Note: the PDK is modified. The flow below ran on ASAP7 with modified .lib files, in which the cells' delays, pin capacitances and power were randomly rescaled. The results are therefore not those of the original ASAP7. The other PDK files (.lef, .gds, wire RC) are unchanged.

[src/rtl/fifo_reader_if.sv]
// Source-FIFO read port and downstream flit stream bundled for fifo_reader.
interface fifo_reader_if #(
  parameter int unsigned WIDTH = 32
) ();
  logic             empty;
  logic [WIDTH-1:0] fifoData;
  logic             read;
  logic             outValid;
  logic             outReady;
  logic [WIDTH-1:0] outData;
  logic             outLast;

  modport master (
    input  empty, fifoData, outReady,
    output read, outValid, outData, outLast
  );

  modport slave (
    output empty, fifoData, outReady,
    input  read, outValid, outData, outLast
  );
endinterface

[src/rtl/fifo_reader.sv]
// Drains a source FIFO into a 2-entry skid buffer and frames the flits into
// header+body packets, flagging the last flit and counting completed packets.
module fifo_reader #(
  parameter int unsigned WIDTH    = 32,
  parameter int unsigned LENWIDTH = 4
) (
  input  logic        clk,
  input  logic        reset,
  fifo_reader_if.master bus,
  output logic [15:0] pktCount
);

  localparam logic [0:0] HEAD = 1'b0;
  localparam logic [0:0] BODY = 1'b1;

  logic [1:0]          count_q, count_d;
  logic [WIDTH-1:0]    buf0_q, buf0_d;
  logic [WIDTH-1:0]    buf1_q, buf1_d;
  logic [0:0]          state_q, state_d;
  logic [LENWIDTH-1:0] rem_q, rem_d;
  logic [15:0]         pkt_q, pkt_d;

  logic                rd;
  logic                pop;
  logic                last;
  logic [LENWIDTH-1:0] hdr_len;

  // Gating with reset keeps the pop strobe low while the block is held in reset.
  assign rd      = reset & ~bus.empty & (count_q != 2'd2);
  assign pop     = bus.outValid & bus.outReady;
  assign hdr_len = buf0_q[LENWIDTH-1:0];
  assign last    = (count_q != 2'd0) &
                   (((state_q == HEAD) & (hdr_len == '0)) |
                    ((state_q == BODY) & (rem_q == LENWIDTH'(1))));

  assign bus.read     = rd;
  assign bus.outValid = (count_q != 2'd0);
  assign bus.outData  = buf0_q;
  assign bus.outLast  = last;
  assign pktCount     = pkt_q;

  always_comb begin
    buf0_d  = buf0_q;
    buf1_d  = buf1_q;
    count_d = count_q + {1'b0, rd} - {1'b0, pop};
    if (pop) begin
      buf0_d = buf1_q;
    end
    // New word lands in the slot that will be the tail after any pop this cycle.
    if (rd) begin
      if ((count_q == 2'd0) || ((count_q == 2'd1) && pop)) begin
        buf0_d = bus.fifoData;
      end else begin
        buf1_d = bus.fifoData;
      end
    end
  end

  always_comb begin
    state_d = state_q;
    rem_d   = rem_q;
    pkt_d   = pkt_q + {15'd0, pop & last};
    if (pop) begin
      case (state_q)
        HEAD: begin
          if (hdr_len != '0) begin
            state_d = BODY;
            rem_d   = hdr_len;
          end
        end
        BODY: begin
          rem_d = rem_q - LENWIDTH'(1);
          if (rem_q == LENWIDTH'(1)) begin
            state_d = HEAD;
          end
        end
        default: state_d = HEAD;
      endcase
    end
  end

  always_ff @(posedge clk or negedge reset) begin
    if (!reset) begin
      count_q <= 2'd0;
      buf0_q  <= '0;
      buf1_q  <= '0;
      state_q <= HEAD;
      rem_q   <= '0;
      pkt_q   <= 16'd0;
    end else begin
      count_q <= count_d;
      buf0_q  <= buf0_d;
      buf1_q  <= buf1_d;
      state_q <= state_d;
      rem_q   <= rem_d;
      pkt_q   <= pkt_d;
    end
  end

endmodule

[src/flat_wrapper.sv]
// flat-port wrapper written by rule: the top's interface ports become plain ports
module fifo_reader_flat 
#(
  parameter int unsigned WIDTH    = 32,
  parameter int unsigned LENWIDTH = 4
)
  (clk, reset, pktCount, bus_empty, bus_fifoData, bus_outReady, bus_read, bus_outValid, bus_outData, bus_outLast);
  fifo_reader_if #(.WIDTH(WIDTH)) bus_i ();
  input  logic clk;
  input  logic reset;
  output logic [15:0] pktCount;
  input wire logic [$bits(bus_i.empty)-1:0] bus_empty;
  input wire logic [$bits(bus_i.fifoData)-1:0] bus_fifoData;
  input wire logic [$bits(bus_i.outReady)-1:0] bus_outReady;
  output wire logic [$bits(bus_i.read)-1:0] bus_read;
  output wire logic [$bits(bus_i.outValid)-1:0] bus_outValid;
  output wire logic [$bits(bus_i.outData)-1:0] bus_outData;
  output wire logic [$bits(bus_i.outLast)-1:0] bus_outLast;
  assign bus_i.empty = bus_empty;
  assign bus_i.fifoData = bus_fifoData;
  assign bus_i.outReady = bus_outReady;
  assign bus_read = bus_i.read;
  assign bus_outValid = bus_i.outValid;
  assign bus_outData = bus_i.outData;
  assign bus_outLast = bus_i.outLast;
  fifo_reader #(.WIDTH(WIDTH), .LENWIDTH(LENWIDTH)) u_core (.clk(clk), .reset(reset), .bus(bus_i), .pktCount(pktCount));
endmodule
[config.mk]
export PLATFORM = asap7
export DESIGN_NAME = fifo_reader_flat
export DESIGN_NICKNAME = d
export VERILOG_FILES = /design/src/rtl/fifo_reader_if.sv /design/src/rtl/fifo_reader.sv /design/src/flat_wrapper.sv
export SDC_FILE = /design/constraint.sdc
export NUM_CORES = 1
export LEC_CHECK = 0
export BUFFER_PORTS_ARGS = -buffer_cell BUFx2_ASAP7_75t_R
export CORE_ASPECT_RATIO = 2
export CORE_MARGIN = 1
export CORE_UTILIZATION = 55
export CORNER = TC
export CTS_BUF_LIST = BUFx4_ASAP7_75t_R BUFx8_ASAP7_75t_R
export DETAILED_ROUTE_END_ITERATION = 8
export PLACE_DENSITY = 0.77
export SYNTH_ARGS = -nofsm -noshare
export SYNTH_HDL_FRONTEND = slang
export SYNTH_SLANG_ARGS = --single-unit
export TC_NLDM_LIB_FILES = /design/modified/asap7sc7p5t_AO_RVT_TT_nldm_211120.lib /design/modified/asap7sc7p5t_INVBUF_RVT_TT_nldm_220122.lib /design/modified/asap7sc7p5t_OA_RVT_TT_nldm_211120.lib /design/modified/asap7sc7p5t_SIMPLE_RVT_TT_nldm_211120.lib /design/modified/asap7sc7p5t_SEQ_RVT_TT_nldm_220123.lib
export TNS_END_PERCENT = 1
[constraint.sdc]
# times in ps, capacitances in fF
create_clock -name clk -period 390 [get_ports clk]
set_input_delay 39 -clock clk [delete_from_list [all_inputs] [get_ports clk]]
set_output_delay 39 -clock clk [all_outputs]
set_load 3 [all_outputs]
[asap7_excerpts/config.mk]
# From asap7/config.mk (excerpt)
# The design's config.mk overrides what is set with ?=.
export DONT_USE_CELLS          = *x1p*_ASAP7* *xp*_ASAP7*
export DONT_USE_CELLS          += SDF* ICG*
export PLACE_DENSITY ?= 0.60
export MIN_ROUTING_LAYER       ?= M2
export MIN_CLK_ROUTING_LAYER   ?= M4
export MAX_ROUTING_LAYER       ?= M7
[asap7_excerpts/tech.lef]
# From asap7/lef/asap7_tech_1x_201209.lef (excerpt)
LAYER M2
  TYPE ROUTING ;
  DIRECTION HORIZONTAL ;
  WIDTH 0.018 ;
  PITCH 0.045 0.036 ;
END M2
LAYER M3
  TYPE ROUTING ;
  DIRECTION VERTICAL ;
  PITCH 0.036 ;
  WIDTH 0.018 ;
END M3
LAYER M4
  TYPE ROUTING ;
  DIRECTION HORIZONTAL ;
  PITCH 0.048 ;
  WIDTH 0.024 ;
END M4
LAYER M5
  TYPE ROUTING ;
  DIRECTION VERTICAL ;
  PITCH 0.048 ;
  WIDTH 0.024 ;
END M5
LAYER M6
  TYPE ROUTING ;
  DIRECTION HORIZONTAL ;
  PITCH 0.064 ;
  WIDTH 0.032 ;
END M6
LAYER M7
  TYPE ROUTING ;
  DIRECTION VERTICAL ;
  PITCH 0.064 ;
  WIDTH 0.032 ;
  TYPE ROUTING ;
  DIRECTION VERTICAL ;
END M7
# From asap7/lef/asap7sc7p5t_28_R_1x_220121a.lef (excerpt)
SITE asap7sc7p5t
  CLASS CORE ;
  SIZE 0.054 BY 0.270 ;
END asap7sc7p5t
[asap7_excerpts/setRC.tcl]
# From asap7/setRC.tcl (excerpt)
# kohm/um and fF/um, for estimates until the routed wires are extracted.
set_layer_rc -layer M2 -resistance 4.62311E-02 -capacitance 1.84542E-01
set_layer_rc -layer M3 -resistance 3.63251E-02 -capacitance 1.53955E-01
set_layer_rc -layer M4 -resistance 2.03083E-02 -capacitance 1.89434E-01
set_layer_rc -layer M5 -resistance 1.93005E-02 -capacitance 1.71593E-01
set_layer_rc -layer M6 -resistance 1.18619E-02 -capacitance 1.76146E-01
set_layer_rc -layer M7 -resistance 1.25311E-02 -capacitance 1.47030E-01
set_wire_rc -signal -resistance 3.23151E-02 -capacitance 1.73323E-01
set_wire_rc -clock -resistance 5.13971E-02 -capacitance 1.44549E-01
[asap7_excerpts/modified/cells.lib]
/* modified .lib: these are not the original PDK's values */
/* An excerpt, not the whole library; the values are the modified ones that the flow read. Cells:
   for some kinds of gate, the type with the most instances after synthesis of the first run. Some
   cells of the worst setup path after synthesis of the first run are included. Delay tables are
   given for some arcs of that path, cut to the rows and columns near its slews and loads. Where
   several tables fit an arc's edges, the slowest sets its delay; tables that set no delay on this
   path are left out. Further tables are examples, with their first few index points only. All files
   have the units and conditions of the first. Other cells, attributes and tables are omitted. */
/* /design/modified/asap7sc7p5t_AO_RVT_TT_nldm_211120.lib (modified) */
library (asap7sc7p5t_AO_RVT_TT_nldm_211120) {
  delay_model : table_lookup;
  capacitive_load_unit (1,ff);
  leakage_power_unit : "1pW";
  time_unit : "1ps";
  voltage_unit : "1V";
  input_threshold_pct_fall : 50;
  input_threshold_pct_rise : 50;
  nom_voltage : 0.7;
  output_threshold_pct_fall : 50;
  output_threshold_pct_rise : 50;
  slew_lower_threshold_pct_fall : 10;
  slew_lower_threshold_pct_rise : 10;
  slew_upper_threshold_pct_fall : 90;
  slew_upper_threshold_pct_rise : 90;
  lu_table_template (delay_template_7x7_x1) {
    variable_1 : input_net_transition;
    variable_2 : total_output_net_capacitance;
  }
  power_lut_template (power_template_7x7_x1) {
    variable_1 : input_transition_time;
    variable_2 : total_output_net_capacitance;
  }
  cell (AO21x1_ASAP7_75t_R) {
    area : 0.08748;
    leakage_power () {
      value : 64.3065;
    }
    pin (Y) {
      direction : output;
      function : "(A1 * A2) + (B)";
      timing () {
        related_pin : "A1";
        timing_sense : positive_unate;
        timing_type : combinational;
        cell_rise (delay_template_7x7_x1) {
          index_1 ("5, 10, 20");
          index_2 ("0.72, 1.44");
          values ( \
            "8.24596, 9.86443", \
            "8.79388, 10.4116", \
            "9.80034, 11.4197" \
          );
        }
      }
      internal_power () {
        related_pin : "B";
        when : "(!A1 * !A2)";
        rise_power (power_template_7x7_x1) {
          index_1 ("5, 10");
          index_2 ("0.72, 1.44");
          values ( \
            "0.0677182, 0.0704344", \
            "0.064931, 0.0674938" \
          );
        }
      }
    }
    pin (A1) {
      direction : input;
      capacitance : 0.578266;
      rise_capacitance : 0.578266;
      fall_capacitance : 0.569378;
    }
    pin (A2) {
      direction : input;
      capacitance : 0.592821;
      rise_capacitance : 0.592821;
      fall_capacitance : 0.592394;
    }
    pin (B) {
      direction : input;
      capacitance : 0.593566;
      rise_capacitance : 0.58709;
      fall_capacitance : 0.593566;
    }
  }
}
/* /design/modified/asap7sc7p5t_INVBUF_RVT_TT_nldm_220122.lib (modified) */
library (asap7sc7p5t_INVBUF_RVT_TT_nldm_211120) {
  lu_table_template (delay_template_7x7_x1) {
    variable_1 : input_net_transition;
    variable_2 : total_output_net_capacitance;
  }
  cell (BUFx2_ASAP7_75t_R) {
    area : 0.0729;
    leakage_power () {
      value : 144.612;
    }
    pin (Y) {
      direction : output;
      function : "A";
    }
    pin (A) {
      direction : input;
      capacitance : 0.518251;
      rise_capacitance : 0.518251;
      fall_capacitance : 0.518203;
    }
  }
  cell (BUFx3_ASAP7_75t_R) {
    area : 0.08748;
    pin (Y) {
      direction : output;
      function : "A";
      timing () {
        related_pin : "A";
        timing_sense : positive_unate;
        timing_type : combinational;
        cell_fall (delay_template_7x7_x1) {
          index_1 ("5, 10");
          index_2 ("1.44, 2.88, 5.76");
          values ( \
            "8.31975, 9.43335, 11.3127", \
            "9.16645, 10.2832, 12.1618" \
          );
        }
      }
    }
    pin (A) {
      direction : input;
      capacitance : 0.610702;
      rise_capacitance : 0.610702;
      fall_capacitance : 0.610679;
    }
  }
  cell (INVx1_ASAP7_75t_R) {
    area : 0.04374;
    leakage_power () {
      value : 50.1356;
    }
    pin (Y) {
      direction : output;
      function : "!A";
      timing () {
        related_pin : "A";
        timing_sense : negative_unate;
        timing_type : combinational;
        cell_rise (delay_template_7x7_x1) {
          index_1 ("5, 10");
          index_2 ("0.72, 1.44");
          values ( \
            "3.45357, 4.92063", \
            "4.34968, 5.80795" \
          );
        }
      }
    }
    pin (A) {
      direction : input;
      capacitance : 0.669522;
      rise_capacitance : 0.669522;
      fall_capacitance : 0.669219;
    }
  }
}
/* /design/modified/asap7sc7p5t_OA_RVT_TT_nldm_211120.lib (modified) */
library (asap7sc7p5t_OA_RVT_TT_nldm_211120) {
  lu_table_template (delay_template_7x7_x1) {
    variable_1 : input_net_transition;
    variable_2 : total_output_net_capacitance;
  }
  cell (OA211x2_ASAP7_75t_R) {
    area : 0.11664;
    leakage_power () {
      value : 139.432;
    }
    pin (Y) {
      direction : output;
      function : "(A1 * B * C) + (A2 * B * C)";
      timing () {
        related_pin : "A1";
        timing_sense : positive_unate;
        timing_type : combinational;
        cell_rise (delay_template_7x7_x1) {
          index_1 ("5, 10");
          index_2 ("1.44, 2.88, 5.76");
          values ( \
            "14.0666, 16.3052, 20.0428", \
            "14.82, 17.0614, 20.7946" \
          );
        }
      }
    }
    pin (A1) {
      direction : input;
      capacitance : 0.439283;
      rise_capacitance : 0.434811;
      fall_capacitance : 0.439283;
    }
    pin (A2) {
      direction : input;
      capacitance : 0.465217;
      rise_capacitance : 0.464986;
      fall_capacitance : 0.465217;
    }
    pin (B) {
      direction : input;
      capacitance : 0.354431;
      rise_capacitance : 0.354431;
      fall_capacitance : 0.348794;
    }
    pin (C) {
      direction : input;
      capacitance : 0.364009;
      rise_capacitance : 0.364009;
      fall_capacitance : 0.35627;
    }
  }
}
/* /design/modified/asap7sc7p5t_SIMPLE_RVT_TT_nldm_211120.lib (modified) */
library (asap7sc7p5t_SIMPLE_RVT_TT_nldm_211120) {
  lu_table_template (delay_template_7x7_x1) {
    variable_1 : input_net_transition;
    variable_2 : total_output_net_capacitance;
  }
  power_lut_template (power_template_7x7_x1) {
    variable_1 : input_transition_time;
    variable_2 : total_output_net_capacitance;
  }
  cell (AND3x1_ASAP7_75t_R) {
    area : 0.08748;
    leakage_power () {
      value : 71.5396;
    }
    pin (Y) {
      direction : output;
      function : "(A * B * C)";
      timing () {
        related_pin : "A";
        timing_sense : positive_unate;
        timing_type : combinational;
        cell_rise (delay_template_7x7_x1) {
          index_1 ("5, 10");
          index_2 ("0.72, 1.44");
          values ( \
            "13.58, 15.9251", \
            "14.3834, 16.7578" \
          );
        }
      }
      internal_power () {
        related_pin : "C";
        rise_power (power_template_7x7_x1) {
          index_1 ("5, 10, 20");
          index_2 ("0.72, 1.44, 2.88");
          values ( \
            "0.0721123, 0.075258, 0.078639", \
            "0.069741, 0.0727425, 0.0761438", \
            "0.066245, 0.0689683, 0.0706578" \
          );
        }
      }
    }
    pin (A) {
      direction : input;
      capacitance : 0.536677;
      rise_capacitance : 0.536083;
      fall_capacitance : 0.536677;
    }
    pin (B) {
      direction : input;
      capacitance : 0.503244;
      rise_capacitance : 0.503244;
      fall_capacitance : 0.492402;
    }
    pin (C) {
      direction : input;
      capacitance : 0.502584;
      rise_capacitance : 0.502584;
      fall_capacitance : 0.490742;
    }
  }
  cell (NAND2x1_ASAP7_75t_R) {
    area : 0.08748;
    leakage_power () {
      value : 71.1637;
    }
    pin (Y) {
      direction : output;
      function : "(!A) + (!B)";
      timing () {
        related_pin : "A";
        timing_sense : negative_unate;
        timing_type : combinational;
        cell_rise (delay_template_7x7_x1) {
          index_1 ("5, 10");
          index_2 ("0.72, 1.44, 2.88");
          values ( \
            "7.47151, 9.60574, 13.7684", \
            "8.7066, 10.9109, 15.0597" \
          );
        }
      }
    }
    pin (A) {
      direction : input;
      capacitance : 0.950576;
      rise_capacitance : 0.950576;
      fall_capacitance : 0.915812;
    }
    pin (B) {
      direction : input;
      capacitance : 0.950718;
      rise_capacitance : 0.949289;
      fall_capacitance : 0.950718;
    }
  }
  cell (NOR2x1_ASAP7_75t_R) {
    area : 0.08748;
    leakage_power () {
      value : 47.5964;
    }
    pin (Y) {
      direction : output;
      function : "(!A * !B)";
      timing () {
        related_pin : "A";
        timing_sense : negative_unate;
        timing_type : combinational;
        cell_rise (delay_template_7x7_x1) {
          index_1 ("5, 10, 20");
          index_2 ("0.72, 1.44");
          values ( \
            "8.73638, 11.3774", \
            "10.1517, 12.8136", \
            "12.3989, 15.3609" \
          );
        }
      }
    }
    pin (A) {
      direction : input;
      capacitance : 1.11151;
      rise_capacitance : 1.06975;
      fall_capacitance : 1.11151;
    }
    pin (B) {
      direction : input;
      capacitance : 1.12907;
      rise_capacitance : 1.12907;
      fall_capacitance : 1.12633;
    }
  }
  cell (OR4x1_ASAP7_75t_R) {
    area : 0.10206;
    leakage_power () {
      value : 49.7431;
    }
    pin (Y) {
      direction : output;
      function : "(A) + (B) + (C) + (D)";
    }
    pin (A) {
      direction : input;
      capacitance : 0.524634;
      rise_capacitance : 0.524634;
      fall_capacitance : 0.521398;
    }
    pin (B) {
      direction : input;
      capacitance : 0.485632;
      rise_capacitance : 0.476145;
      fall_capacitance : 0.485632;
    }
    pin (C) {
      direction : input;
      capacitance : 0.482044;
      rise_capacitance : 0.472586;
      fall_capacitance : 0.482044;
    }
    pin (D) {
      direction : input;
      capacitance : 0.499164;
      rise_capacitance : 0.488217;
      fall_capacitance : 0.499164;
    }
  }
  cell (OR5x1_ASAP7_75t_R) {
    area : 0.11664;
    pin (Y) {
      direction : output;
      function : "(A) + (B) + (C) + (D) + (E)";
      timing () {
        related_pin : "E";
        timing_sense : positive_unate;
        timing_type : combinational;
        cell_fall (delay_template_7x7_x1) {
          index_1 ("5, 10, 20, 40");
          index_2 ("0.72, 1.44, 2.88");
          values ( \
            "34.0711, 37.4894, 42.9223", \
            "34.8976, 38.2883, 43.7527", \
            "36.3111, 39.7057, 45.1656", \
            "38.7341, 42.1389, 47.5911" \
          );
        }
      }
    }
    pin (A) {
      direction : input;
      capacitance : 0.454662;
      rise_capacitance : 0.454662;
      fall_capacitance : 0.453461;
    }
    pin (B) {
      direction : input;
      capacitance : 0.413307;
      rise_capacitance : 0.403177;
      fall_capacitance : 0.413307;
    }
    pin (C) {
      direction : input;
      capacitance : 0.411845;
      rise_capacitance : 0.401425;
      fall_capacitance : 0.411845;
    }
    pin (D) {
      direction : input;
      capacitance : 0.4124;
      rise_capacitance : 0.402196;
      fall_capacitance : 0.4124;
    }
    pin (E) {
      direction : input;
      capacitance : 0.445231;
      rise_capacitance : 0.434288;
      fall_capacitance : 0.445231;
    }
  }
  cell (TIEHIx1_ASAP7_75t_R) {
    area : 0.04374;
    leakage_power () {
      value : 0.63132;
    }
    pin (H) {
      direction : output;
      function : "1";
    }
  }
  cell (XNOR2x1_ASAP7_75t_R) {
    area : 0.17496;
    pin (Y) {
      direction : output;
      function : "(A * B) + (!A * !B)";
      timing () {
        related_pin : "B";
        timing_sense : positive_unate;
        timing_type : combinational;
        when : "A";
        cell_fall (delay_template_7x7_x1) {
          index_1 ("5, 10, 20");
          index_2 ("0.72, 1.44");
          values ( \
            "12.1455, 13.8603", \
            "13.4233, 15.1178", \
            "15.8872, 17.5844" \
          );
        }
      }
    }
    pin (A) {
      direction : input;
      capacitance : 1.42839;
      rise_capacitance : 1.39718;
      fall_capacitance : 1.42839;
    }
    pin (B) {
      direction : input;
      capacitance : 1.42537;
      rise_capacitance : 1.41511;
      fall_capacitance : 1.42537;
    }
  }
  cell (XNOR2x2_ASAP7_75t_R) {
    area : 0.16038;
    leakage_power () {
      value : 149.018;
    }
    pin (Y) {
      direction : output;
      function : "(A * B) + (!A * !B)";
    }
    pin (A) {
      direction : input;
      capacitance : 0.914296;
      rise_capacitance : 0.910289;
      fall_capacitance : 0.914296;
    }
    pin (B) {
      direction : input;
      capacitance : 0.883927;
      rise_capacitance : 0.883927;
      fall_capacitance : 0.785624;
    }
  }
}
/* /design/modified/asap7sc7p5t_SEQ_RVT_TT_nldm_220123.lib (modified) */
library (asap7sc7p5t_SEQ_RVT_TT_nldm_220123) {
  lu_table_template (delay_template_7x7) {
    variable_1 : input_net_transition;
    variable_2 : total_output_net_capacitance;
  }
  power_lut_template (passive_power_template_7x1) {
    variable_1 : input_transition_time;
  }
  cell (DFFASRHQNx1_ASAP7_75t_R) {
    area : 0.37908;
    leakage_power () {
      value : 285.669;
    }
    pin (QN) {
      direction : output;
      function : "IQN";
      timing () {
        related_pin : "CLK";
        timing_sense : non_unate;
        timing_type : rising_edge;
        cell_fall (delay_template_7x7) {
          index_1 ("5, 10");
          index_2 ("2.88, 5.76, 11.52");
          values ( \
            "34.2802, 41.1291, 52.1526", \
            "35.1622, 42.011, 53.0369" \
          );
        }
      }
    }
    pin (CLK) {
      direction : input;
      capacitance : 0.509189;
      rise_capacitance : 0.509189;
      fall_capacitance : 0.507206;
      internal_power () {
        when : "(!D * !RESETN * !SETN * !QN)";
        rise_power (passive_power_template_7x1) {
          index_1 ("5, 10, 20");
          values ( \
            "0.259004, 0.256185, 0.251451" \
          );
        }
      }
    }
    pin (D) {
      direction : input;
      capacitance : 0.617847;
      rise_capacitance : 0.617847;
      fall_capacitance : 0.614631;
    }
    pin (RESETN) {
      direction : input;
      capacitance : 0.813769;
      rise_capacitance : 0.813769;
      fall_capacitance : 0.811056;
    }
    pin (SETN) {
      direction : input;
      capacitance : 1.1874;
      rise_capacitance : 1.18496;
      fall_capacitance : 1.1874;
    }
    ff (IQN,IQNN) {
      clear : "!SETN";
      clocked_on : "CLK";
      next_state : "!D";
      preset : "!RESETN";
    }
  }
}
Results with the modified .lib:
; ---- Word level (Yosys, flattened, before mapping)
; Index checks and enable logic that the tools add are counted.
[totals]
regBits = 87
latch_bits = 0
mem_bits_rw = 0
romBits = 0
in_bits = 36
output_inout_bits = 51
word_cells = 41
memories = 0
[op_classes]
n_addsub = 4
mul = 0
n_div = 0
order_cmp = 0
n_eq_ne = 4
n_shift = 0
muxes = 8
bitwise_logic = 11
n_reduce_logical = 8
[op_table]
columns = cell, count
row1 = 2-to-1 mux 32 bit, 3
row2 = adder 16 x 1 -> 16 bit, 1
row3 = case mux 4 bit (2 select lines), 1
row4 = AND 1 bit, 7
row5 = "equality test 4 x 1 -> 1 bit, second input constant", 1
row6 = logical NOT 4 bit, 1
row7 = 2-to-1 mux 4 bit, 1
row8 = "!= test 2 bit, second input constant", 2
row9 = AND reduction 2 bit, 2
row10 = nonzero test 4 bit, 1
row11 = "subtractor 4 x 1 -> 4 bit, second input constant", 1
row12 = inverter 1 bit, 3
row13 = adder 2 x 1 -> 2 bit, 1
row14 = "equality test 2 x 1 -> 1 bit, second input constant", 1
row15 = logical NOT 2 bit, 1
row16 = 2-to-1 mux 1 bit, 2
row17 = case mux 1 bit (2 select lines), 1
row18 = nonzero test 2 bit, 1
row19 = subtractor 2 x 1 -> 2 bit, 1
row20 = logical AND 1 bit, 1
row21 = logical OR 1 bit, 1
row22 = OR 1 bit, 1

; ---- Longest topological paths before layout
; Gate-level depths: netlist of the first run.
[logic_depth]
depth_word = 6
depth_mapped = 7
depth_no_buf = 5

; ---- Worst setup path after synthesis of the first run
; No wires, ideal clock.
[synth_timing]
path_type = register to register
from = register u_core.pkt_q[0], in the netlist u_core.pktCount[0]
to = register u_core.pkt_q[14], in the netlist u_core.pktCount[14]
setup_time_ps = 4.2
t_arrival_ps = 158.8
required_ps = 385.8
slack_ps = 227.0
stages_incl_launch_ff = 6
path_buffers = 1
period_less_slack_ps = 163.0
path_cell_list = DFFASRHQNx1 > OR4x1 > BUFx3 > OR4x1 > OR5x1 > XNOR2x1
[synth_between]
elab_chain_len = 1
[synth_rtl]
columns = element, line_no
row1 = from (decl), fifo_reader.sv:21  ; logic [15:0] pkt_q, pkt_d;
row2 = from (signal assigned), fifo_reader.sv:96  ; pkt_q <= pkt_d;
row3 = adder 16 x 1 -> 16 bit, fifo_reader.sv:62  ; pkt_d = pkt_q + {15'd0, pop & last};
row4 = named net u_core.pkt_d[14], fifo_reader.sv:21
; The timed path passes the listed nets, and every way through them passes these cells.
; A chain may end at the register's enable or synchronous reset.

; ---- Worst setup path after layout of the first run
[layout_timing]
from = register u_core.count_q[1]
to = register u_core.pkt_q[10], in the netlist u_core.pktCount[10]
[layout_between]
elab_chain_len = 4
word_cells_on_any_way = 5
classes_between = add/sub (1) / bitwise (3) / reduce/logical (1)
[layout_rtl]
columns = element, line_no
row1 = from (decl), fifo_reader.sv:16  ; logic [1:0] count_q, count_d;
row2 = from (signal assigned), fifo_reader.sv:91  ; count_q <= count_d;
row3 = nonzero test 2 bit *, "fifo_reader.sv:32, fifo_reader.sv:37"
row4 = AND 1 bit (on tied branches), "fifo_reader.sv:30, fifo_reader.sv:32"
row5 = AND 1 bit *, fifo_reader.sv:62
row6 = adder 16 x 1 -> 16 bit *, fifo_reader.sv:62
row7 = named net u_core.pkt_d[10], fifo_reader.sv:21
; Mark *: on every way through the listed nets, which the timed path passes. The rest lies on a longest branch.

; ---- The excerpt's cells in the synthesized netlist of the first run
[synth_cell_usage]
columns = cell, count, area_um2
row1 = DFFASRHQNx1, 87, 32.980
row2 = AO21x1, 70, 6.124
row3 = INVx1, 57, 2.493
row4 = AND3x1, 35, 3.062
row5 = BUFx2, 32, 2.333
row6 = XNOR2x2, 14, 2.245
row7 = OR4x1, 11, 1.123
row8 = OR5x1, 6, 0.700
row9 = XNOR2x1, 4, 0.700
row10 = OA211x2, 3, 0.350
row11 = NAND2x1, 3, 0.262
row12 = NOR2x1, 3, 0.262
row13 = BUFx3, 1, 0.087
row14 = TIEHIx1, 1, 0.044
row15 = other types (11), 87, 11.883
row16 = total, 414, 64.648

; ---- Cell delays on the worst setup path before layout of the first run
; No wires, ideal clock.
[synth_launch]
path_type = register to register
launch_clock_arrival_ps = 0.0
[synth_path_arcs]
columns = cell, pins, edge_in_out, input_slew_ps, output_load_fF, cell_delay_ps
row1 = DFFASRHQNx1, CLK -> QN, rise -> fall, 0.0, 3.52, 34.9
row2 = OR4x1, B -> Y, fall -> fall, 21.5, 0.61, 28.0
row3 = BUFx3, A -> Y, fall -> fall, 10.0, 4.80, 11.5
row4 = OR4x1, D -> Y, fall -> fall, 7.7, 1.43, 30.9
row5 = OR5x1, E -> Y, fall -> fall, 14.3, 1.43, 38.8
row6 = XNOR2x1, B -> Y, fall -> fall, 16.2, 0.61, 14.7
[synth_capture]
t_arrival_ps = 158.8
required_ps = 385.8
slack_ps = 227.0

Results with the modified .lib:
==> results.cfg, run 1 <==
[synth]
synth_top_area_share_pct = 51.0
synthArstFlopShare_pct = 100
synth_ff_type = DFFASRHQNx1
yosys_warnings = 1
yosys-top-cells-area = DFFASRHQNx1 51%, AO21x1 9.5%, AOI211x1 8.7%
ys_types = 25
avgSynthCellArea_um2 = 0.156
ys_ff_latch = 87
synth_top_area_cell = DFFASRHQNx1
synth_seq_area_share_pct = 51.0
netlist_area_um2 = 64.6
synthCells = 414

[timing]
maxSlewHeadroom_pct = 61.2
setup_violations = 0
fin_tns_setup_ps = 0
skew_ps = 2.47
finalCriticalPeriod_ps = 227
worstMarginPinSlew_ps = 124
rsz0062_at_grt = false
drv_slew = 0
finalHoldViolations = 0
layout_setup_ws_ps = 163
fin_crit_sh_pct = 58.1
fmax_ghz = 4.41

[setup_path]
r2r_cells = 7
path_cells = AND2x2, INVx1, BUFx3, NAND2x1, BUFx3, OR5x1, XNOR2x2
cp-start-kind = register
critical-path-top-delay-family = simple AND/OR/NAND/NOR gates
cp-end-kind = register
cp.required_ps = 412
critical_path_class = register to register
cp.arrival_ps = 249
max_stage_delay_ps = 41
crit_top_cell = BUFx3
cp_max_fo = 37
r2r-start = u_core.count_q[1]
r2r_slack_ps = 163
r2r-end = u_core.pktCount[10]
crit_buf_inv = 3
slowest_stage = OR5x1

[grt]
grt_pass1_wl_mm = 2.09
grt_max_degree = 62
grt-ovfl-total = 0
first_global_vias = 4456
grt_usage_pct = 9.75

[detailed_routing]
dr.first_iter.drc_count = 112
m3_length_um = 734
vias = 4493
dr.pass1.iters = 4
routedLengthm2_um = 394
antenna_left = 0
wl_per_cell_um = 1.88
vias_per_cell = 6.55
drt-total-wl_mm = 1.29
drc = 0
m4_wirelength_um = 102

[outcome]
status = complete, no violations

[floorplan]
die_width_um = 9.67
rows = 56
initial_utilization_pct = 56.2
ios = 87
dieHeight_um = 17.3
core_um2 = 115
die_area_um2 = 168

[cells_and_area]
layout-drive-gt1-share_pct = 23.0
antennaDiodeCount = 0
final_nets = 606
syn_to_final_growth_pct = 19.9
nFillCells = 602
final_cell_area_um2 = 77.5

[clock_network]
clock-sinks = 87
cts_made_buffers = 9
cts_tree = built
clk_latency_ps = 31
clk_pin_slew_ps = 14
cts_resized = 0
h-tree-depth = 3
clock_path_buffers = 2
cts-hold-fix-buffers = 0
clockRootBuffer = BUFx4
cts_setup_buffers = 0

[job]
cap_violations = 0

[pwr]
p_leak_nw = 37.1
ir_worst_vdd_uv = 3790
p_per_area_nw_per_um2 = 15000
power_mw = 1.16

[place]
place_area_um2 = 76.0
place_congestion = 0.555
place_ws_ps = 163
hpwlAfterDp_um = 916
io_buffers = 86

[hold_path]
hp-class = input port to async pin
-- synth_stat cells (all sizes together) (2+ instances only) --
cell type	count
OR3	6
AOI21	37
BUF	33
XNOR2	18
NOR2	3
AND2	3
AO21	70
DFFASRHQN	87
NAND2	3
INV	57
AND3	35
NOR3	2
OR5	6
OR4	13
OA211	3
AOI211	32
-- logic make-up after synthesis --
logic type / share of synthesized area [%]
AOI/OAI and AO/OA: 25.8
xor gates and xnor gates: 4.80
buffers and inverters: 7.60
DFF: 51.0
other: 0.0677
and+or+nand+nor: 10.8
-- state kept, by name, summed over array words and instances (netlist names) --
name	count
u_core.bus.outData	32
u_core.count_q	2
u_core.buf1_q	32
u_core.state_q	1
u_core.pktCount	16
u_core.rem_q	4
-- stage by stage --
step	hold WS, ps	utilization (%)	cells
final	17.9	67.3	686
after global routing	16.0	67.3	686
after CTS	17.4	67.3	686
after detailed placement	32.3	66.1	671
after global placement	32.2	66.1	671
after floorplan	28.2	-	500
-- per-layer routing --
layer / global-route usage (%) / part of all wire [%] / vias to the layer above
M7: 0 / 0 / -
M6: 0 / 0 / 0
M5: 3.46 / 4.3 / 0
M4: 2.75 / 7.9 / 57
M3: 21.9 / 57 / 294
M2: 19.2 / 31 / 2498
M1: - / - / 1644
-- worst register-to-register path, stage by stage, from the launching register on --
cell and delay [ps]:
DFFASRHQNx1 39, AND2x2 20, INVx1 5, BUFx3 22
NAND2x1 35, BUFx3 32, OR5x1 45, XNOR2x2 21
-- final cells by class --
| cell class | instances | area, µm² | share of cell area [%] |
|---|---|---|---|
| inverter | 57 | 2.49 | 3.22 |
| tap | 112 | 3.27 | 4.21 |
| timing repair buffer | 92 | 6.79 | 8.77 |
| sequential | 87 | 33.0 | 42.6 |
| tie | 87 | 3.81 | 4.91 |
| clock buffer | 11 | 1.20 | 1.54 |
| clock inverter | 4 | 0.262 | 0.339 |
| multi-input combinational | 236 | 26.7 | 34.5 |
-- power breakdown --
part	total (mW)	switching, mW	leakage (nW)	internal (mW)
sequential	0.514	0.104	14.9	0.410
clock	0.140	0.0928	1.77	0.0469
combinational	0.509	0.319	20.5	0.190
-- worst max-delay path by stage --
stage,from,to,cells after the start
after detailed placement,bus_outReady,u_core.bus.outData[14],6
final,u_core.count_q[1],u_core.pktCount[10],7
after global routing,u_core.count_q[1],u_core.pktCount[10],7
after CTS,u_core.count_q[1],u_core.pktCount[10],7
after global placement,bus_outReady,u_core.buf1_q[5],5
after floorplan,u_core.pktCount[0],u_core.pktCount[14],5
-- layout by cell type, fill, tap and decap left out, types with 2 or more instances in the layout --
cell type | netlist | final
AOI211x1 | 32 | 32
INVx1 | 57 | 57
XNOR2x2 | 14 | 14
BUFx4 | 0 | 10
BUFx3 | 1 | 6
NOR2x1 | 3 | 3
NOR3x1 | 2 | 2
AND2x2 | 3 | 3
OA211x2 | 3 | 3
NAND2x1 | 3 | 3
TIEHIx1 | 1 | 87
AOI21x1 | 37 | 37
OR3x1 | 6 | 6
AND3x1 | 35 | 35
OR5x1 | 6 | 6
OR4x2 | 2 | 2
INVx2 | 0 | 3
DFFASRHQNx1 | 87 | 87
BUFx2 | 32 | 86
OR4x1 | 11 | 11
XNOR2x1 | 4 | 4
AO21x1 | 70 | 70
(Power assumes the default switching activity.)
==> run 2: changes to the inputs <==
--- a/config.mk
+++ b/config.mk
@@ -8,7 +8,7 @@
 export BUFFER_PORTS_ARGS = -buffer_cell BUFx2_ASAP7_75t_R
 export CORE_ASPECT_RATIO = 2
 export CORE_MARGIN = 1
-export CORE_UTILIZATION = 55
+export CORE_UTILIZATION = 53
 export CORNER = TC
 export CTS_BUF_LIST = BUFx4_ASAP7_75t_R BUFx8_ASAP7_75t_R
 export DETAILED_ROUTE_END_ITERATION = 8
==> constraint.sdc (replaced) <==
# times in ps, capacitances in fF
create_clock -name clk -period 190 [get_ports clk]
set_input_delay 19 -clock clk [delete_from_list [all_inputs] [get_ports clk]]
set_output_delay 19 -clock clk [all_outputs]
set_load 3 [all_outputs]
Results with the modified .lib:
==> run 2 against run 1 <==
  * Global-route usage fell by 0.27 points
  * Setup slack got worse by 140 ps
  * Cell area rose by 4.0%
  * Largest cell class unchanged
  * Power rose by 110%
  * Clock skew rose by 0.15 ps
  * Sequential share of layout area fell by 1.6 points
  * Non-clock buffer count rose by 37
  * Critical endpoint is now u_core.pktCount[11]
  * Clock power rose by 110%
==> results.cfg, run 2 (synthesized netlist as in run 1, its figures left out) <==
[cells_and_area]
layout_common_cells = 118 x BUFx2, 87 x DFFASRHQNx1, 87 x TIEHIx1
seqCellArea_um2 = 33.0
antennaDiodeCount = 0
final_nets = 643
layout_commonest_cell = BUFx2
fin_util_pct = 67.3
multiInputGateArea_um2 = 26.7
syn_to_final_growth_pct = 24.6
fin_cells = 725
layout-drive-gt1-share_pct = 27.7
nFillCells = 628

[setup_path]
cp_max_fo = 6
crit_start = u_core.pktCount[4]
critical_path_class = register to register
r2r-start = u_core.pktCount[4]
cp.required_ps = 211
crit_buf_inv = 0
cp-end-kind = register
cp.depth = 4
slowest_stage = OR5x1
cp.arrival_ps = 191
critical-path-top-delay-family = simple AND/OR/NAND/NOR gates
path_cells = OR5x1, OR3x1, OR4x1, XNOR2x2
cp-start-kind = register
r2r_cells = 4
max_stage_delay_ps = 41

[clock_network]
clockRootBuffer = BUFx4
h-tree-depth = 3
cts_tree = built
clock_path_buffers = 2
cts_setup_buffers = 0
cts_made_buffers = 9
clk_pin_slew_ps = 15
clk_latency_ps = 31
clock-sinks = 87

[timing]
setup_violations = 0
drv_slew = 0
layout_setup_ws_ps = 19.8
rsz0062_at_grt = false
maxSlewHeadroom_pct = 58.5
worstMarginPinSlew_ps = 133
fmax_ghz = 5.88
fin_tns_setup_ps = 0
finalHoldViolations = 0
finalCriticalPeriod_ps = 170
skew_ps = 2.62
fin_crit_sh_pct = 89.6

[floorplan]
dieHeight_um = 17.6
initial_utilization_pct = 54.0
core_um2 = 120
rows = 57
ios = 87
die_width_um = 9.81
die_area_um2 = 173

[pwr]
ir_worst_vdd_uv = 8260
p_leak_nw = 40.6
p_per_area_nw_per_um2 = 30000

[detailed_routing]
vias = 4633
dr.first_iter.drc_count = 102
wl_per_cell_um = 1.80
dr.pass1.iters = 4
m3_length_um = 731
routedLengthm2_um = 408
vias_per_cell = 6.39
m4_wirelength_um = 101
antenna_left = 0
drt-total-wl_mm = 1.30
drc = 0

[outcome]
status = complete, no violations

[grt]
grt_max_degree = 88
grt_usage_pct = 9.48
first_global_vias = 4641
grt-ovfl-total = 0
grt_pass1_wl_mm = 2.13

[place]
place_congestion = 0.554
io_buffers = 86
hpwlAfterDp_um = 897
place_ws_ps = 24.0
dpl.cell_count = 678

[job]
cap_violations = 0

[hold_path]
hp-class = input port to async pin
run 2: cell count changes in the layout (fill, tap and decap cells not counted), sizes merged:
cell	change
INV	-1
BUF	+38
run 2: routing by layer:
layer | vias up | global-route usage [%] | part of all wire, %
M2 | 2567 | 18.1 | 31
M5 | 0 | 3.48 | 4.7
M3 | 278 | 22.0 | 56
M4 | 69 | 2.40 | 7.8
M1 | 1719 | - | -
M7 | - | 0 | 0
M6 | 0 | 0 | 0
run 2: what timing repair did:
item	CTS	global route
gates resized for setup	0	0
setup endpoints to repair	0	0
hold buffers	32	0
endpoints found under the hold margin	64	0
run 2: report_power, final:
group	total [mW]	switching, mW	internal (mW)	leakage [nW]
sequential	1.04	0.199	0.842	14.9
clock	0.299	0.189	0.110	2.00
combinational	1.08	0.675	0.407	23.8
run 2: final cells by class:
class | count | area share (%)
Clock buffer | 12 | 1.70
Clock inverter | 3 | 0.271
Inverter | 57 | 3.09
Multi-Input combinational cell | 236 | 33.1
Sequential cell | 87 | 40.9
Tap cell | 114 | 4.13
Tie cell | 87 | 4.72
Timing Repair Buffer | 129 | 12.0
run 2: worst reg2reg max path: cells and delay by family (launching register included):
kind,cells,stage delay [ps]
xor gates and xnor gates,1,20
DFF,1,37
and+or+nand+nor,3,102
run 2: worst paths after layout:
path	slack (ps)	end
worst max-delay path	20	u_core.pktCount[11]
max in group asynchronous	144	u_core.bus.outData[12]
worst min-delay path	6	u_core.pktCount[3]
min in group clk	6	u_core.bus.outData[16]
worst min register to register	33	u_core.pktCount[15]
worst max register to register	20	u_core.pktCount[11]
run 2: through the flow:
step | hold slack, ps | cell area, µm² | power (mW)
global placement | 31.0 | 76.7 | 2.10
finish | 5.75 | 80.6 | 2.42
CTS | 4.71 | 80.6 | 2.43
global route | 3.83 | 80.6 | 2.51
floorplan | 8.21 | 68.4 | 1.89
detailed placement | 31.2 | 76.7 | 2.12
==> run 3: changes to the inputs <==
--- a/config.mk
+++ b/config.mk
@@ -11,8 +11,10 @@
 export CORE_UTILIZATION = 53
 export CORNER = TC
 export CTS_BUF_LIST = BUFx4_ASAP7_75t_R BUFx8_ASAP7_75t_R
+export CTS_CLUSTER_DIAMETER = 10
 export DETAILED_ROUTE_END_ITERATION = 8
 export PLACE_DENSITY = 0.77
+export REMOVE_ABC_BUFFERS = 1
 export SYNTH_ARGS = -nofsm -noshare
 export SYNTH_HDL_FRONTEND = slang
 export SYNTH_SLANG_ARGS = --single-unit
Results with the modified .lib:
==> run 3 against run 2 <==
  * Register-to-register slack got worse by 2 ps
  * Sequential power barely moved
  * Critical path type unchanged
  * Clock skew rose by 0.095 ps
  * Critical endpoint unchanged
  * Critical path depth did not move
  * Core utilization rose by 0.32 points
==> results.cfg, run 3 (synthesized netlist as in run 1, its figures left out) <==
[floorplan]
rows = 57
core_um2 = 120
die_width_um = 9.81
dieHeight_um = 17.6
ios = 87
die_area_um2 = 173
initial_utilization_pct = 54.0

[pwr]
p_per_area_nw_per_um2 = 30200
power_mw = 2.45
p_leak_nw = 41.3
ir_worst_vdd_uv = 8050

[place]
place_congestion = 0.585
place_ws_ps = 21.2
hpwlAfterDp_um = 962
place_area_um2 = 76.9
io_buffers = 86

[detailed_routing]
drc = 0
vias_per_cell = 6.44
antenna_left = 0
wl_per_cell_um = 1.87
dr.pass1.iters = 4
vias = 4685
dr.first_iter.drc_count = 80
drt-total-wl_mm = 1.36

[setup_path]
r2r_cells = 4
r2r-end = u_core.pktCount[11]
crit_buf_inv = 0
cp.required_ps = 211
cp_max_fo = 6
slowest_stage = OR5x1
cp.depth = 4
path_cells = OR5x1, OR3x1, OR4x1, XNOR2x2
cp-end-kind = register
cp.arrival_ps = 193
max_stage_delay_ps = 42
r2r-start = u_core.pktCount[4]
critical_path_class = register to register
critical-path-top-delay-family = simple AND/OR/NAND/NOR gates
crit_start = u_core.pktCount[4]
cp-endpoint = u_core.pktCount[11]
cp-start-kind = register
r2r_slack_ps = 18

[cells_and_area]
layout_commonest_cell = BUFx2
multiInputGateArea_um2 = 26.7
antennaDiodeCount = 0
seqCellArea_um2 = 33.0
layout-drive-gt1-share_pct = 28.0
layout_common_cells = 118 x BUFx2, 87 x DFFASRHQNx1, 87 x TIEHIx1
final_nets = 645
syn_to_final_growth_pct = 25.2
nFillCells = 629
final_cell_area_um2 = 81.0

[grt]
grt_pass1_wl_mm = 2.20
grt_usage_pct = 9.86
grt_max_degree = 88
first_global_vias = 4639
grt-ovfl-total = 0

[clock_network]
clockRootBuffer = BUFx4
h-tree-depth = 3
clock_path_buffers = 2
cts_setup_buffers = 0
clk_pin_slew_ps = 15
clk_latency_ps = 32
clock-sinks = 87
cts_tree = built
cts_made_buffers = 9

[timing]
fin_crit_sh_pct = 90.5
maxSlewHeadroom_pct = 69.2
finalCriticalPeriod_ps = 172
setup_violations = 0
rsz0062_at_grt = false
layout_setup_ws_ps = 18.0
finalHoldViolations = 0
worstMarginPinSlew_ps = 98.5
skew_ps = 2.71
holdWs_ps = 5.16
fmax_ghz = 5.81
drv_slew = 0
fin_tns_setup_ps = 0

[hold_path]
hp-class = input port to register

[outcome]
status = complete, no violations

[job]
cap_violations = 0
-- run 3: worst min-delay path by stage --
| stage | from | endpoint | slack (ps) | cells after the start |
|---|---|---|---|---|
| floorplan | reset | u_core.buf1_q[0] | 8 | 0 |
| global placement | bus_fifoData[10] | u_core.buf1_q[10] | 31 | 2 |
| detailed placement | bus_fifoData[26] | u_core.buf1_q[26] | 31 | 2 |
| CTS | bus_fifoData[6] | u_core.buf1_q[6] | 5 | 3 |
| global route | bus_fifoData[23] | u_core.buf1_q[23] | 4 | 3 |
| finish | bus_fifoData[26] | u_core.buf1_q[26] | 5 | 3 |
-- run 3: metal layers --
layer	vias up	routed length, µm	track usage, %
M1	1725	-	-
M4	74	96	2.05
M2	2570	413	18.6
M7	-	0	0
M3	316	792	23.6
M5	0	58	3.36
M6	0	0	0
-- run 3: worst reg2reg max path, delay by kind of cell (launching register included) --
family	cells	stage delay (ps)
AND/OR/NAND/NOR	3	104
flip-flops	1	38
XOR/XNOR	1	20
-- run 3: what timing repair did --
item | CTS | global route
hold endpoints to repair | 64 | 0
endpoints found under the setup margin | 0 | 0
gates resized for setup | 0 | 0
hold buffers | 32 | 0
-- run 3: cell type report --
cell class,instances,share of cell area [%]
sequential,87,40.7
tap,114,4.11
timing repair buffer,131,12.2
tie,87,4.70
inverter,57,3.08
multi-input combinational,236,33.0
clock inverter,3,0.234
clock buffer,13,1.91
-- run 3: report_power, final --
group | internal (mW) | switching, mW | total (mW)
sequential | 0.842 | 0.204 | 1.05
clock | 0.123 | 0.188 | 0.311
combinational | 0.410 | 0.679 | 1.09
total | 1.38 | 1.07 | 2.45
-- run 3: per-stage QoR --
stage                     cells  utilization [%]
after floorplan             467                -
after global placement      680             64.3
after detailed placement    680             64.3
after CTS                   728             67.7
after global routing        728             67.7
final                       728             67.7
